### config.mk
export PLATFORM = asap7
export DESIGN_NAME = lc3b_imm_gen_pipe_flat
export DESIGN_NICKNAME = d
export VERILOG_FILES = /design/src/rtl/lc3b_imm_gen_pipe_if.sv /design/src/rtl/lc3b_imm_gen_pipe.sv /design/src/flat_wrapper.sv
export SDC_FILE = /design/constraint.sdc
export NUM_CORES = 1
export LEC_CHECK = 0
export BUFFER_PORTS_ARGS = -buffer_cell BUFx2_ASAP7_75t_R
export CORE_MARGIN = 2
export CORE_UTILIZATION = 51
export CORNER = TC
export CTS_CLUSTER_SIZE = 25
export DETAILED_ROUTE_END_ITERATION = 10
export GPL_TIMING_DRIVEN = 0
export PLACE_DENSITY = 0.84
export SYNTH_ARGS = -nofsm -noshare
export SYNTH_HDL_FRONTEND = slang
export SYNTH_SLANG_ARGS = --single-unit
### constraint.sdc
# times in ps, capacitances in fF
create_clock -name clk -period 195 [get_ports clk]
set_input_delay 9.75 -clock clk [delete_from_list [all_inputs] [get_ports clk]]
set_output_delay 9.75 -clock clk [all_outputs]
set_load 2 [all_outputs]
### src/rtl/lc3b_imm_gen_pipe_if.sv
// lc3b_imm_gen_pipe_if: handshake and data bundle for lc3b_imm_gen_pipe.
// IMM_GEN_TARGET_EN adds per-lane PC input and target output.
interface lc3b_imm_gen_pipe_if #(parameter int WIDTH = 16, parameter int LANES = 1);
   logic                     in_valid;
   logic                     in_ready;
   logic [16*LANES-1:0]      in_instr;
   logic                     out_valid;
   logic                     out_ready;
   logic [WIDTH*LANES-1:0]   out_imm;
   logic [LANES-1:0]         out_imm_used;
`ifdef IMM_GEN_TARGET_EN
   logic [WIDTH*LANES-1:0]   in_pc;
   logic [WIDTH*LANES-1:0]   out_target;
   modport master (output in_valid, in_instr, out_ready, in_pc,
                   input in_ready, out_valid, out_imm, out_imm_used, out_target);
   modport slave (input in_valid, in_instr, out_ready, in_pc,
                  output in_ready, out_valid, out_imm, out_imm_used, out_target);
`else
   modport master (output in_valid, in_instr, out_ready,
                   input in_ready, out_valid, out_imm, out_imm_used);
   modport slave (input in_valid, in_instr, out_ready,
                  output in_ready, out_valid, out_imm, out_imm_used);
`endif
endinterface

### src/rtl/lc3b_imm_gen_pipe.sv
// lc3b_imm_gen_pipe: multi-lane LC-3b immediate decode feeding a 2-entry skid FIFO.
// IMM_GEN_TARGET_EN adds a stored pc+imm target for BR/LEA/JSR.
module lc3b_imm_gen_pipe #(
   parameter int WIDTH = 16,
   parameter int LANES = 1
) (
   input logic                clk,
   input logic                reset,
   input logic                flush,
   lc3b_imm_gen_pipe_if.slave bus
);
   localparam int W = WIDTH * LANES;
   logic [W-1:0]     w_imm;
   logic [LANES-1:0] w_used;
   logic [W-1:0]     r_imm [2];
   logic [LANES-1:0] r_used [2];
   logic             r_wp, r_rp;
   logic [1:0]       r_cnt;
   logic             w_push, w_pop;
`ifdef IMM_GEN_TARGET_EN
   logic [W-1:0]     w_tgt;
   logic [W-1:0]     r_tgt [2];
`endif
   for (genvar l = 0; l < LANES; l++) begin : g_lane
      logic [15:0]      w_i;
      logic [WIDTH-1:0] w_v;
      logic             w_u;
      assign w_i = bus.in_instr[16*l +: 16];
      // scaling happens on the narrow field before extension, so no bits are lost
      always_comb begin
         w_v = '0;
         w_u = 1'b1;
         case (w_i[15:12])
            4'h1, 4'h5: begin
               w_v = w_i[5] ? {{(WIDTH-5){w_i[4]}}, w_i[4:0]} : '0;
               w_u = w_i[5];
            end
            4'h0, 4'hE: w_v = {{(WIDTH-10){w_i[8]}}, w_i[8:0], 1'b0};
            4'h4: begin
               w_v = w_i[11] ? {{(WIDTH-12){w_i[10]}}, w_i[10:0], 1'b0} : '0;
               w_u = w_i[11];
            end
            4'h2, 4'h3: w_v = {{(WIDTH-6){w_i[5]}}, w_i[5:0]};
            4'h6, 4'h7, 4'hA, 4'hB: w_v = {{(WIDTH-7){w_i[5]}}, w_i[5:0], 1'b0};
            4'hD: w_v = {{(WIDTH-4){1'b0}}, w_i[3:0]};
            4'hF: w_v = {{(WIDTH-9){1'b0}}, w_i[7:0], 1'b0};
            default: w_u = 1'b0;
         endcase
      end
      assign w_imm[l*WIDTH +: WIDTH] = w_v;
      assign w_used[l] = w_u;
`ifdef IMM_GEN_TARGET_EN
      logic w_t;
      assign w_t = (w_i[15:12] == 4'h0) || (w_i[15:12] == 4'hE) || (w_i[15:12] == 4'h4 && w_i[11]);
      assign w_tgt[l*WIDTH +: WIDTH] = bus.in_pc[l*WIDTH +: WIDTH] + (w_t ? w_v : '0);
`endif
   end
   assign w_push = bus.in_valid && bus.in_ready;
   assign w_pop = bus.out_valid && bus.out_ready;
   assign bus.in_ready = ~r_cnt[1];
   assign bus.out_valid = |r_cnt;
   assign bus.out_imm = r_imm[r_rp];
   assign bus.out_imm_used = r_used[r_rp];
`ifdef IMM_GEN_TARGET_EN
   assign bus.out_target = r_tgt[r_rp];
`endif
   always_ff @(posedge clk or posedge reset) begin
      if (reset) begin
         r_cnt <= '0;
         r_wp <= 1'b0;
         r_rp <= 1'b0;
         r_imm[0] <= '0;
         r_imm[1] <= '0;
         r_used[0] <= '0;
         r_used[1] <= '0;
`ifdef IMM_GEN_TARGET_EN
         r_tgt[0] <= '0;
         r_tgt[1] <= '0;
`endif
      end else if (flush) begin
         r_cnt <= '0;
         r_wp <= 1'b0;
         r_rp <= 1'b0;
      end else begin
         if (w_push) begin
            r_imm[r_wp] <= w_imm;
            r_used[r_wp] <= w_used;
`ifdef IMM_GEN_TARGET_EN
            r_tgt[r_wp] <= w_tgt;
`endif
            r_wp <= ~r_wp;
         end
         if (w_pop) r_rp <= ~r_rp;
         r_cnt <= r_cnt + {1'b0, w_push} - {1'b0, w_pop};
      end
   end
endmodule

### src/flat_wrapper.sv
// flat-port wrapper written by rule: the top's interface ports become plain ports
module lc3b_imm_gen_pipe_flat 
#(
   parameter int WIDTH = 16,
   parameter int LANES = 1
)
  (clk, reset, flush, bus_in_valid, bus_in_instr, bus_out_ready, bus_in_ready, bus_out_valid, bus_out_imm, bus_out_imm_used);
  lc3b_imm_gen_pipe_if #(.WIDTH(WIDTH), .LANES(LANES)) bus_i ();
  input logic clk;
  input logic reset;
  input logic flush;
  input wire logic [$bits(bus_i.in_valid)-1:0] bus_in_valid;
  input wire logic [$bits(bus_i.in_instr)-1:0] bus_in_instr;
  input wire logic [$bits(bus_i.out_ready)-1:0] bus_out_ready;
  output wire logic [$bits(bus_i.in_ready)-1:0] bus_in_ready;
  output wire logic [$bits(bus_i.out_valid)-1:0] bus_out_valid;
  output wire logic [$bits(bus_i.out_imm)-1:0] bus_out_imm;
  output wire logic [$bits(bus_i.out_imm_used)-1:0] bus_out_imm_used;
  assign bus_i.in_valid = bus_in_valid;
  assign bus_i.in_instr = bus_in_instr;
  assign bus_i.out_ready = bus_out_ready;
  assign bus_in_ready = bus_i.in_ready;
  assign bus_out_valid = bus_i.out_valid;
  assign bus_out_imm = bus_i.out_imm;
  assign bus_out_imm_used = bus_i.out_imm_used;
  lc3b_imm_gen_pipe #(.WIDTH(WIDTH), .LANES(LANES)) u_core (.clk(clk), .reset(reset), .flush(flush), .bus(bus_i));
endmodule
=== Yosys cells after proc, flatten, opt, wreduce, memory -nomap -nowiden ===
Index checks and enable logic that the tools add are counted.

* Register bits: 38
* Bits in latches: 0
* Memory bits (writable): 0
* Bits in read-only memories: 0
* Word-level logic and storage cells: 64
* Memories: 0

* Add/sub/neg operators: 2
* $mul: 0
* Divide/modulo/power cells: 0
* Order comparisons: 3
* Eq/ne operators: 12
* Shifts and indexed selects: 0
* Multiplexer cells: 21
* Bitwise operators: 6
* Reductions and logical operators: 13

{| class="wikitable"
|+ Operator list
! operator !! number
|-
| $pmux 16 s7 || 1
|-
| $mux 16 || 6
|-
| $bwmux 32 || 1
|-
| $eq 4x4->1 const B || 5
|-
| $demux 16 s1 || 1
|-
| $eq 4x3->1 const B || 4
|-
| $reduce_or 10->1 || 1
|-
| $eq 4x2->1 const B || 2
|-
| $mux 1 || 8
|-
| $reduce_or 2->1 || 4
|-
| $eq 4x1->1 const B || 1
|-
| $ge 2x2->1 const B || 2
|-
| $logic_not 4->1 || 1
|-
| $not 1->1 || 4
|-
| $not 1->2 || 2
|-
| $reduce_bool 2->1 || 2
|-
| $reduce_or 4->1 || 1
|-
| $logic_and 1x1->1 || 3
|-
| $pmux 1 s3 || 1
|-
| $add 2x1->2 || 1
|-
| $bwmux 2 || 1
|-
| $lt 2x1->1 const B || 1
|-
| $mux 2 || 1
|-
| $reduce_and 2->1 || 1
|-
| other kinds (2) || 2
|}

=== Depth between registers and ports, before layout ===
Gate-level depths: netlist (run 1).

* Depth after elaboration: 6
* Mapped depth: 7
* Depth with buffers taken out: 4

=== Least setup slack after synthesis (run 1) ===
Ideal clock, no wire load.

* Path type: register to register
* Start point: register u_core.r_cnt[1]
* End point: register u_core.r_used[1] (netlist name)
* Setup time: 19.1 ps
* Data arrival time: 219.2 ps
* Setup slack: -43.3 ps
* Cell stages (with the launch flop): 8
* Clock period less this slack: 238.3 ps
* Cells stage by stage: DFFASRHQNx1 BUFx6f NAND2x2 OR3x1 BUFx6f BUFx12f NAND2x1 OA31x2

* Cells in the longest elaborated chain, start to end: 3

{| class="wikitable"
|+ Ends and longest elaborated chain
! element !! RTL line !! RTL
|-
| start, declared || lc3b_imm_gen_pipe.sv:18 || <nowiki>logic [1:0] r_cnt;</nowiki>
|-
| start signal, assigned || lc3b_imm_gen_pipe.sv:94 || <nowiki>r_cnt <= r_cnt + {1'b0, w_push} - {1'b0, w_pop};</nowiki>
|-
| $not 1->1 || lc3b_imm_gen_pipe.sv:60 || <nowiki>assign bus.in_ready = ~r_cnt[1];</nowiki>
|-
| $logic_and 1x1->1 || lc3b_imm_gen_pipe.sv:58 || <nowiki>assign w_push = bus.in_valid && bus.in_ready;</nowiki>
|-
| $reduce_and 2->1 (no source line) || - ||
|-
| end signal, assigned by index || lc3b_imm_gen_pipe.sv:87 || <nowiki>r_used[r_wp] <= w_used;</nowiki>
|-
| end, declared || lc3b_imm_gen_pipe.sv:16 || <nowiki>logic [LANES-1:0] r_used [2];</nowiki>
|}

No other way between the ends.
A chain may end at the register's enable or synchronous reset.

=== Worst setup path in the final report (run 1) ===
* Start point: register u_core.r_rp
* End point: output bus_out_imm[5]

* Cells in the longest elaborated chain, start to end: 4

{| class="wikitable"
|+ Ends and longest elaborated chain
! element !! RTL line !! RTL
|-
| start, declared || lc3b_imm_gen_pipe.sv:17 || <nowiki>logic r_wp, r_rp;</nowiki>
|-
| start signal, assigned || lc3b_imm_gen_pipe.sv:93 || <nowiki>if (w_pop) r_rp <= ~r_rp;</nowiki>
|-
| $not 1->2 (not written as such) || lc3b_imm_gen_pipe.sv:62 || <nowiki>assign bus.out_imm = r_imm[r_rp];</nowiki>
|-
| $mux 16 (not written as such) (3 in series) || lc3b_imm_gen_pipe.sv:62 ||
|-
| end, declared || flat_wrapper.sv:17 || <nowiki>output wire logic [$bits(bus_i.out_imm)-1:0] bus_out_imm;</nowiki>
|}

No other way between the ends. The select of a mux whose other input is x is not followed.

==> results of run 1 <==
==> synthesized netlist by cell type, drive strengths merged <==
master,count,area (um2)
NAND3,1,0.160
AND4,2,0.204
OA21,15,1.53
XNOR2,1,0.160
OAI22,1,0.146
AOI221,1,0.204
OA31,12,2.62
NOR3,1,0.160
DFFASRHQN,30,11.4
AO22,2,0.292
NOR2,10,0.875
AND2,5,0.437
NAND2,29,2.60
AO21,6,0.525
TIEHI,1,0.0437
AO221,1,0.160
OR2,1,0.0875
AOI21,1,0.117
AO32,4,0.467
OAI21,3,0.350
AOI22,12,1.75
BUF,19,2.19
AOI211,1,0.175
INV,29,1.30
OR3,4,0.350
AND3,8,0.700
OA211,8,0.933
AO33,1,0.146
==> kinds of logic (layout without fill, tap and decap cells) <==
family | count (synthesis) | after routing | synth area share
buffers and inverters | 48 | 112 | 0.116
other | 1 | 30 | 0.00146
xor gates and xnor gates | 1 | 1 | 0.00534
and+or+nand+nor | 61 | 61 | 0.185
DFF | 30 | 30 | 0.378
AOI/OAI and AO/OA | 68 | 68 | 0.313
==> critical path: stages (launching register included) <==
cell and delay [ps]:
DFFASRHQNx1 63, BUFx6f 25, BUFx12f 18, BUFx6f 19
NAND2x1 13, OA21x2 25, BUFx6f 16
==> flip-flops by register name, indices dropped and copies added, names as in the netlist <==
name           flops
u_core.r_cnt       2
u_core.r_rp        1
u_core.r_used      2
u_core.r_wp        1
u_core.r_imm      24
==> layer usage <==
metal	vias up	global-route usage	wire length, um
M7	-	0	0
M6	0	0	0
M5	0	0.0229	30
M4	29	0.0188	72
M3	166	0.132	350
M2	1258	0.128	237
M1	868	-	-
==> where the power goes <==
part           internal, uW  switching [uW]
sequential              227            49.1
combinational           191             135
clock                  69.3            59.8
total                   488             244
==> how the worst max path moves through the flow <==
stage	start	end	slack (ps)
3_3_place_gp	u_core.r_cnt[1]	u_core.r_used[1]	-40
3_5_place_dp	u_core.r_cnt[1]	u_core.r_imm[2]	-43
4_1_cts	u_core.r_rp	bus_out_imm[13]	-47
2_1_floorplan	u_core.r_cnt[1]	u_core.r_used[1]	-43
5_1_grt	u_core.r_rp	bus_out_imm[13]	-54
6_report	u_core.r_rp	bus_out_imm[5]	-47
==> final cells by class <==
class / count / area [um2]
inverter: 29 / 1.30
multi-input combinational: 130 / 16.5
tie: 30 / 1.31
buffer: 19 / 2.81
timing repair buffer: 56 / 6.05
clock buffer: 8 / 0.816
sequential: 30 / 11.4
tap: 54 / 1.57
fill: 232 / 13.7
==> through the flow <==
stage / instances / util / worst slack (ps) / hold slack (ps) / total power (uW)
5_1_grt: 356 / 0.753 / -54.3 / 1.05 / 754
3_3_place_gp: 328 / 0.640 / -39.8 / 46.9 / 518
4_1_cts: 357 / 0.752 / -46.5 / 1.43 / 725
2_1_floorplan: 238 / - / -43.0 / 23.7 / 463
6_report: 356 / 0.753 / -46.6 / 1.01 / 732
3_5_place_dp: 328 / 0.640 / -43.0 / 47.1 / 524
==> cells in the final DEF (no fill, tap or decap), types with 2 or more instances in the layout <==
cell         netlist  final
DFFASRHQNx1       30     30
OA21x2            15     15
NOR2x1            10      2
AO22x2             2      2
INVx1             28     28
OR3x1              4      4
AND3x1             8      8
AO21x1             6      6
AND2x2             5      5
BUFx3              1      9
OA211x2            8      8
OA31x2            12     12
OAI21x1            3      3
AND4x1             2      2
AOI22x1           12     12
NOR2x2             0      8
BUFx6f             5     26
NAND2x1           28     12
AO32x1             4      4
BUFx12f            2      7
BUFx2             10     38
TIEHIx1            1     30
NAND2x2            1     17
==> repair_timing <==
action	4_1_cts	5_1_grt
endpoints found under the hold margin	10	0
resized for setup	74	6
setup buffers	14	1
gates cloned	2	0
pin swaps	10	6
hold buffers	5	0
endpoints found under the setup margin	44	46
==> run_results.csv, run 1 <==
group,metric,value,unit
timing,final.period_utilization,1.24,
clock_tree,cts_buffers,5,
timing,max_freq,4.14,GHz
critical_path,cp-start-kind,"flop",
final_layout,final_area,41.8,um2
worst_hold_path,hold_depth,4,
clock_tree,clk_pin_slew,28,ps
routing,route.detailed.vias_per_inst,6.52,
final_layout,n_antenna_cell,0,
synthesis,synth_warnings,1,
routing,final_antenna_net_count,0,
placement,post_dp_cell_area,35.5,um2
routing,dr.pass1.iters,4,
synthesis,synth_cell_types,34,
timing,tns,-1639,ps
critical_path,cp-end-kind,"output pin",
worst_hold_path,hold_end,"u_core.r_imm[10]",
die,row_count,27,
die,die_w,11.7,um
global_route,grt_pass1_vias,2176,
outcome,violations,"negative setup slack",
clock_tree,clock-sinks,30,
final_layout,drive_above_1_share,0.513,
routing,vias,2321,
critical_path,critPathKind,"flop to output pin",
timing,relSlewSlack,0.209,
die,die_area,136,um2
critical_path,crit_required,185,ps
timing,hold_violations,0,
power,irDropWorstVdd,3.93,mV
critical_path,critPathMaxFanout,5,
worst_hold_path,holdCritStartpoint,"bus_in_instr[9]",
synthesis,synthCells,209,
final_layout,finalNetCount,322,
critical_path,worstReg2RegStart,"u_core.r_cnt[1]",
die,initial_utilization,0.541,
synthesis,synth_seq_area_share,0.378,
timing,rsz0062_at_grt,"true",
routing,drc,0,
clock_tree,clk_latency,50,ps
routing,wl_per_cell,1.94,um
routing,drt-total-wl,691,um
synthesis,synth.avg_cell_area,0.144,um2
routing,drtIter0Drc,32,
die,core-area,55.5,um2
global_route,grt_usage,0.0624,
global_route,grt_overflow,0,
placement,port_buffers,36,
placement,dp_hpwl,482,um
die,pin_count,40,
timing,setup_slack,-46.6,ps
synthesis,syn_area,30.0,um2
timing,clock-skew-final,4.78,ps
clock_tree,clk_path_buf_depth,2,
power,p_per_area,17500,nW/um2
placement,place.gp.congestion,0.531,
clock_tree,root_buffer,"BUFx2",
global_route,grt_max_degree,31,
run,maxCapViolCount,0,
synthesis,ys_ff_latch,30,
outcome,status,"complete, but fails checks",
timing,worst_pin_slew,253,ps
timing,period_minus_slack,242,ps
clock_tree,htreeDepth,2,
final_layout,area_growth,39.1,%
critical_path,cp.arrival,232,ps
timing,finalMaxSlewViolations,0,
critical_path,r2r_end,"u_core.r_imm[2]",
power,power_leakage,0.0351,uW
die,fp.dieH,11.7,um
timing,setup_viol,46,
global_route,grt_pass1_wl,1.10,mm
clock_tree,cts_tree,"built",
critical_path,ff2ff_path_depth,7,
critical_path,regToRegSetupSlack,-46,ps
worst_hold_path,hold_class,"input pin to flop",
Note: power is estimated with default switching activity, not from simulation.
==> run 2: changes to the inputs <==
--- a/config.mk
+++ b/config.mk
@@ -8,10 +8,10 @@
 export BUFFER_PORTS_ARGS = -buffer_cell BUFx2_ASAP7_75t_R
 export CORE_MARGIN = 2
-export CORE_UTILIZATION = 51
+export CORE_UTILIZATION = 45
 export CORNER = TC
 export CTS_CLUSTER_SIZE = 25
 export DETAILED_ROUTE_END_ITERATION = 10
 export GPL_TIMING_DRIVEN = 0
-export PLACE_DENSITY = 0.84
+export PLACE_DENSITY = 0.76
 export SYNTH_ARGS = -nofsm -noshare
 export SYNTH_HDL_FRONTEND = slang
==> constraint.sdc (replaced) <==
# times in ps, capacitances in fF
create_clock -name clk -period 195 [get_ports clk]
set_input_delay 9.75 -clock clk [delete_from_list [all_inputs] [get_ports clk]]
set_output_delay 9.75 -clock clk [all_outputs]
set_load 1 [all_outputs]
==> run 2 against run 1 <==
The run still ends with negative setup slack unresolved. Setup slack improved by 0.50 ps. Critical path depth rose by 1. Global-route usage fell by 0.97 points. Cell area fell by 1.0%. Clock-buffer cell count fell by 1. Total power fell by 9.3%. Sequential cell count did not move. Via count fell by 0.30%.
==> run_results.csv, run 2 (synthesis gave the netlist of run 1 again) <==
group,metric,value,unit
die,core-area,63.4,um2
worst_hold_path,holdCritStartpoint,"bus_in_instr[8]",
routing,wl_m2,253,um
final_layout,fillers,291,
final_layout,layout_common_cells,"BUFx2, DFFASRHQNx1, TIEHIx1, INVx1, BUFx3",
routing,vias,2314,
die,pin_count,40,
critical_path,critPathMaxFanout,6,
routing,dr_wl_m3,321,um
routing,wl_m4,68,um
run,maxCapViolCount,0,
clock_tree,cts_tree,"built",
critical_path,regToRegSetupSlack,-46,ps
critical_path,critPathKind,"flop to flop",
routing,top_layer,"M5",
global_route,grt_pass1_wl,1.04,mm
critical_path,r2r_end,"u_core.r_imm[2]",
timing,setup_viol,47,
critical_path,crit_required,226,ps
global_route,grt_pass1_vias,2029,
final_layout,regMostFlops,"u_core.r_imm",
global_route,grt_max_degree,31,
power,p_per_area,16000,nW/um2
final_layout,n_antenna_cell,0,
critical_path,cp-end-kind,"flop",
clock_tree,clk_latency,49,ps
critical_path,ff2ff_path_depth,7,
timing,final.period_utilization,1.24,
timing,setup_slack,-46.1,ps
timing,period_minus_slack,241,ps
worst_hold_path,hold_class,"input pin to flop",
timing,hold_violations,0,
routing,drc,0,
die,die_w,12.2,um
final_layout,largest_register_ffs,24,
placement,dp_hpwl,473,um
critical_path,cp.arrival,273,ps
final_layout,drive_above_1_share,0.515,
timing,relSlewSlack,0.170,
final_layout,final_common_cell,"BUFx2",
power,irDropWorstVdd,3.49,mV
placement,post_dp_cell_area,35.7,um2
die,row_count,29,
placement,place.gp.congestion,0.539,
final_layout,area_growth,37.7,%
final_layout,reg_top3,"u_core.r_imm (24), u_core.r_cnt (2), u_core.r_used (2)",
clock_tree,root_buffer,"BUFx2",
clock_tree,htreeDepth,2,
global_route,grt_usage,0.0527,
power,power_leakage,0.0344,uW
routing,dr.pass1.iters,2,
global_route,grt_overflow,0,
timing,clock-skew-final,4.32,ps
outcome,violations,"negative setup slack",
routing,drt-total-wl,667,um
timing,max_freq,4.15,GHz
routing,drtIter0Drc,48,
clock_tree,cts_buffers,5,
routing,wl_per_cell,1.84,um
timing,tns,-1625,ps
die,initial_utilization,0.474,
die,die_area,148,um2
worst_hold_path,hold_end,"u_core.r_imm[25]",
timing,finalMaxSlewViolations,0,
outcome,status,"complete, but fails checks",
timing,worst_pin_slew,266,ps
die,fp.dieH,12.2,um
clock_tree,clk_pin_slew,26,ps
critical_path,worstReg2RegStart,"u_core.r_cnt[1]",
clock_tree,clock-sinks,30,
placement,port_buffers,36,
clock_tree,clk_path_buf_depth,2,
timing,rsz0062_at_grt,"true",
final_layout,finalNetCount,326,
critical_path,cp-start-kind,"flop",
routing,route.detailed.vias_per_inst,6.37,
routing,final_antenna_net_count,0,
final_layout,final_area,41.4,um2
worst_hold_path,hold_depth,4,
run 2: cell count changes in the layout (fill, tap and decap cells not counted), sizes merged:
| cell | change |
|---|---|
| BUF | +3 |
run 2: report_power, final:
group | total [uW] | switching [uW] | internal [uW] | leakage, uW
Combinational | 296 | 118 | 177 | 0.0285
Sequential | 275 | 47.9 | 227 | 0.00542
Clock | 92.5 | 56.4 | 36.1 | 0.000477
Total | 664 | 223 | 441 | 0.0344
run 2: final cells by class:
cell class / instances / area, um2 / share of cell area
plain buffers: 19 / 2.70 / 0.0652
well taps: 58 / 1.69 / 0.0409
clock buffers: 7 / 0.510 / 0.0123
multi-input cells: 130 / 16.5 / 0.399
repair buffers: 60 / 5.99 / 0.145
inverters: 29 / 1.30 / 0.0314
flip-flops and latches: 30 / 11.4 / 0.275
tie cells: 30 / 1.31 / 0.0317
run 2: what timing repair did:
action | CTS | global route
gates cloned | 1 | 0
hold endpoints to repair | 8 | 0
setup endpoints to repair | 44 | 46
gates resized for setup | 52 | 16
setup buffers | 13 | 9
pin swaps | 9 | 8
hold buffers | 4 | 0
run 2: worst max-delay path by stage:
stage,start,to,depth (start not counted)
floorplan,u_core.r_cnt[1],u_core.r_used[1],7
detailed placement,u_core.r_cnt[1],u_core.r_imm[2],7
finish,u_core.r_cnt[1],u_core.r_imm[2],7
global route,u_core.r_rp,bus_out_imm[12],6
CTS,u_core.r_rp,bus_out_imm[8],6
global placement,u_core.r_cnt[1],u_core.r_used[1],7
run 2: per-layer routing:
metal / up-vias / track usage
M7: - / 0
M1: 875 / -
M2: 1281 / 0.121
M3: 135 / 0.102
M4: 23 / 0.0191
M6: 0 / 0
M5: 0 / 0.0155
run 2: critical path: stages, from the launching register on:
cell,delay [ps]
DFFASRHQNx1,65
BUFx6f,23
NAND2x2,10
OR3x1,32
BUFx6f,25
BUFx12f,23
NAND2x2,11
OA31x2,29
run 2: stage by stage:
stage,instances,setup WS [ps],hold slack [ps],power (uW),util
floorplan,238,-35.2,23.7,451,-
global placement,332,-40.0,47.8,507,0.562
detailed placement,332,-42.1,48.0,512,0.562
CTS,357,-46.7,0.793,649,0.632
global route,363,-54.3,1.02,688,0.652
finish,363,-46.1,1.06,664,0.652
==> run 3: changes to the inputs <==
BUFFER_PORTS_ARGS = -buffer_cell BUFx4_ASAP7_75t_R   (was -buffer_cell BUFx2_ASAP7_75t_R)
==> run 3 against run 2 <==
The flow still finishes with violations (negative setup slack). Clock power about the same. First-iteration DRC count up 38%. Global-route usage barely moved. Largest cell class unchanged.
==> run_results.csv, run 3 (synthesis gave the netlist of run 1 again) <==
group,metric,value,unit
routing,route.detailed.vias_per_inst,6.33,
die,core-area,63.4,um2
global_route,grtUsagem3,0.0994,
die,initial_utilization,0.474,
global_route,grt_pass1_wl,1.04,mm
critical_path,ff2ff_path_depth,7,
clock_tree,clock-sinks,30,
final_layout,fin_cells,354,
routing,drtIter0Drc,66,
global_route,grt_max_degree,31,
final_layout,n_antenna_cell,0,
placement,place.gp.congestion,0.543,
timing,holdWs,4.58,ps
critical_path,crit_required,185,ps
global_route,use_m2,0.124,
timing,setup_slack,-48.0,ps
final_layout,fillers,314,
global_route,grt_pass1_vias,2018,
final_layout,drive_above_1_share,0.510,
worst_hold_path,hold_depth,4,
placement,pre_cts_ws,-41.5,ps
clock_tree,cts_buffers,5,
die,die_area,148,um2
final_layout,area_growth,40.4,%
die,fp.dieH,12.2,um
routing,dr.pass1.iters,4,
global_route,use_m4,0.0186,
final_layout,largest_register_ffs,24,
critical_path,cp.arrival,233,ps
timing,setup_viol,46,
critical_path,critPathKind,"flop to output pin",
final_layout,finalNetCount,317,
routing,wl_m2,246,um
routing,wl_per_cell,1.82,um
clock_tree,clk_pin_slew,28,ps
power,clkPwrFrac,0.133,
worst_hold_path,hold_class,"input pin to flop",
power,power_leakage,0.0361,uW
die,pin_count,40,
critical_path,critPathMaxFanout,5,
routing,vias,2241,
clock_tree,clk_latency,49,ps
placement,port_buffers,36,
global_route,grt_usage,0.0529,
global_route,busiest_layer,"M2",
power,irDropWorstVdd,4.04,mV
final_layout,multi_input_area,16.7,um2
timing,clock-skew-final,4.89,ps
run,maxCapViolCount,0,
die,row_count,29,
die,die_w,12.2,um
timing,relSlewSlack,0.209,
timing,period_minus_slack,243,ps
placement,dp_cells,332,
final_layout,layout_common_cells,"DFFASRHQNx1, TIEHIx1, INVx1, BUFx6f, BUFx4",
power,switching_share,0.327,
timing,hold_violations,0,
routing,final_antenna_net_count,0,
clock_tree,htreeDepth,2,
power,p_sw,227,uW
clock_tree,cts_tree,"built",
timing,final.period_utilization,1.25,
timing,tns,-1583,ps
placement,dp_hpwl,474,um
routing,dr_wl_m3,305,um
power,combinationalPowerShare,0.467,
routing,drt-total-wl,646,um
power,p_per_area,16400,nW/um2
critical_path,cp-end-kind,"output pin",
outcome,violations,"negative setup slack",
timing,worst_pin_slew,253,ps
routing,drc,0,
timing,finalMaxSlewViolations,0,
timing,max_freq,4.12,GHz
power,seqPwrFrac,0.400,
outcome,status,"complete, but fails checks",
final_layout,regMostFlops,"u_core.r_imm",
final_layout,reg_top3,"u_core.r_imm (24), u_core.r_cnt (2), u_core.r_used (2)",
clock_tree,clk_path_buf_depth,2,
final_layout,regArea,11.4,um2
critical_path,cp-start-kind,"flop",
global_route,grt_overflow,0,
timing,rsz0062_at_grt,"true",
power,intPower,466,uW
clock_tree,root_buffer,"BUFx2",
routing,wl_m4,70,um
==> run 3: worst paths after layout <==
kind	start	slack, ps	endpoint
hold reg to reg	u_core.r_imm[9]	56	u_core.r_imm[9]
setup reg to reg	u_core.r_cnt[1]	-44	u_core.r_imm[18]
setup / recovery	u_core.r_rp	-48	bus_out_imm[13]
max in group asynchronous	reset	124	u_core.r_imm[3]
hold / removal	bus_in_instr[7]	5	u_core.r_imm[24]
min in group asynchronous	reset	29	u_core.r_imm[7]
==> run 3: per-layer routing <==
| metal | share of wire | vias up |
|---|---|---|
| M1 | - | 857 |
| M7 | 0 | - |
| M2 | 0.38 | 1208 |
| M4 | 0.11 | 27 |
| M6 | 0 | 0 |
| M3 | 0.47 | 149 |
| M5 | 0.037 | 0 |
==> run 3: area by class of cell <==
cell class                 instances  area share
multi-input combinational        130       0.395
sequential                        30       0.270
timing repair buffer              51       0.155
buffer                            19      0.0667
tap                               58      0.0401
tie                               30      0.0311
inverter                          29      0.0308
clock buffer                       7      0.0121
==> run 3: repair_timing <==
action                                 4_1_cts  5_1_grt
gates resized for setup                     77       10
cloned                                       2        0
pin swaps                                   11       13
hold buffers                                 2        0
endpoints found under the hold margin        4        0
setup endpoints to repair                   44       46
setup buffers                               12        1
==> run 3: power groups by stage <==
stage               Combinational (uW)  Clock (uW)  Sequential [uW]
CTS                                320        92.2              275
global route                       339        98.2              280
detailed placement                 262           0              271
floorplan                          186           0              266
global placement                   259           0              270
finish                             323        92.2              277
==> run 3: through the flow <==
stage	total power [uW]	area, um2	util
final	693	42.2	0.665
after CTS	687	42.0	0.663
after detailed placement	533	36.7	0.579
after floorplan	451	31.3	-
after global placement	529	36.7	0.579
after global routing	717	42.2	0.665
==> run 3: critical path, stage by stage, from the launching register on <==
cell and delay, ps:
DFFASRHQNx1 64, BUFx6f 25, BUFx12f 19, NAND2x2 10, OA21x2 29, BUFx3 20, BUFx6f 15
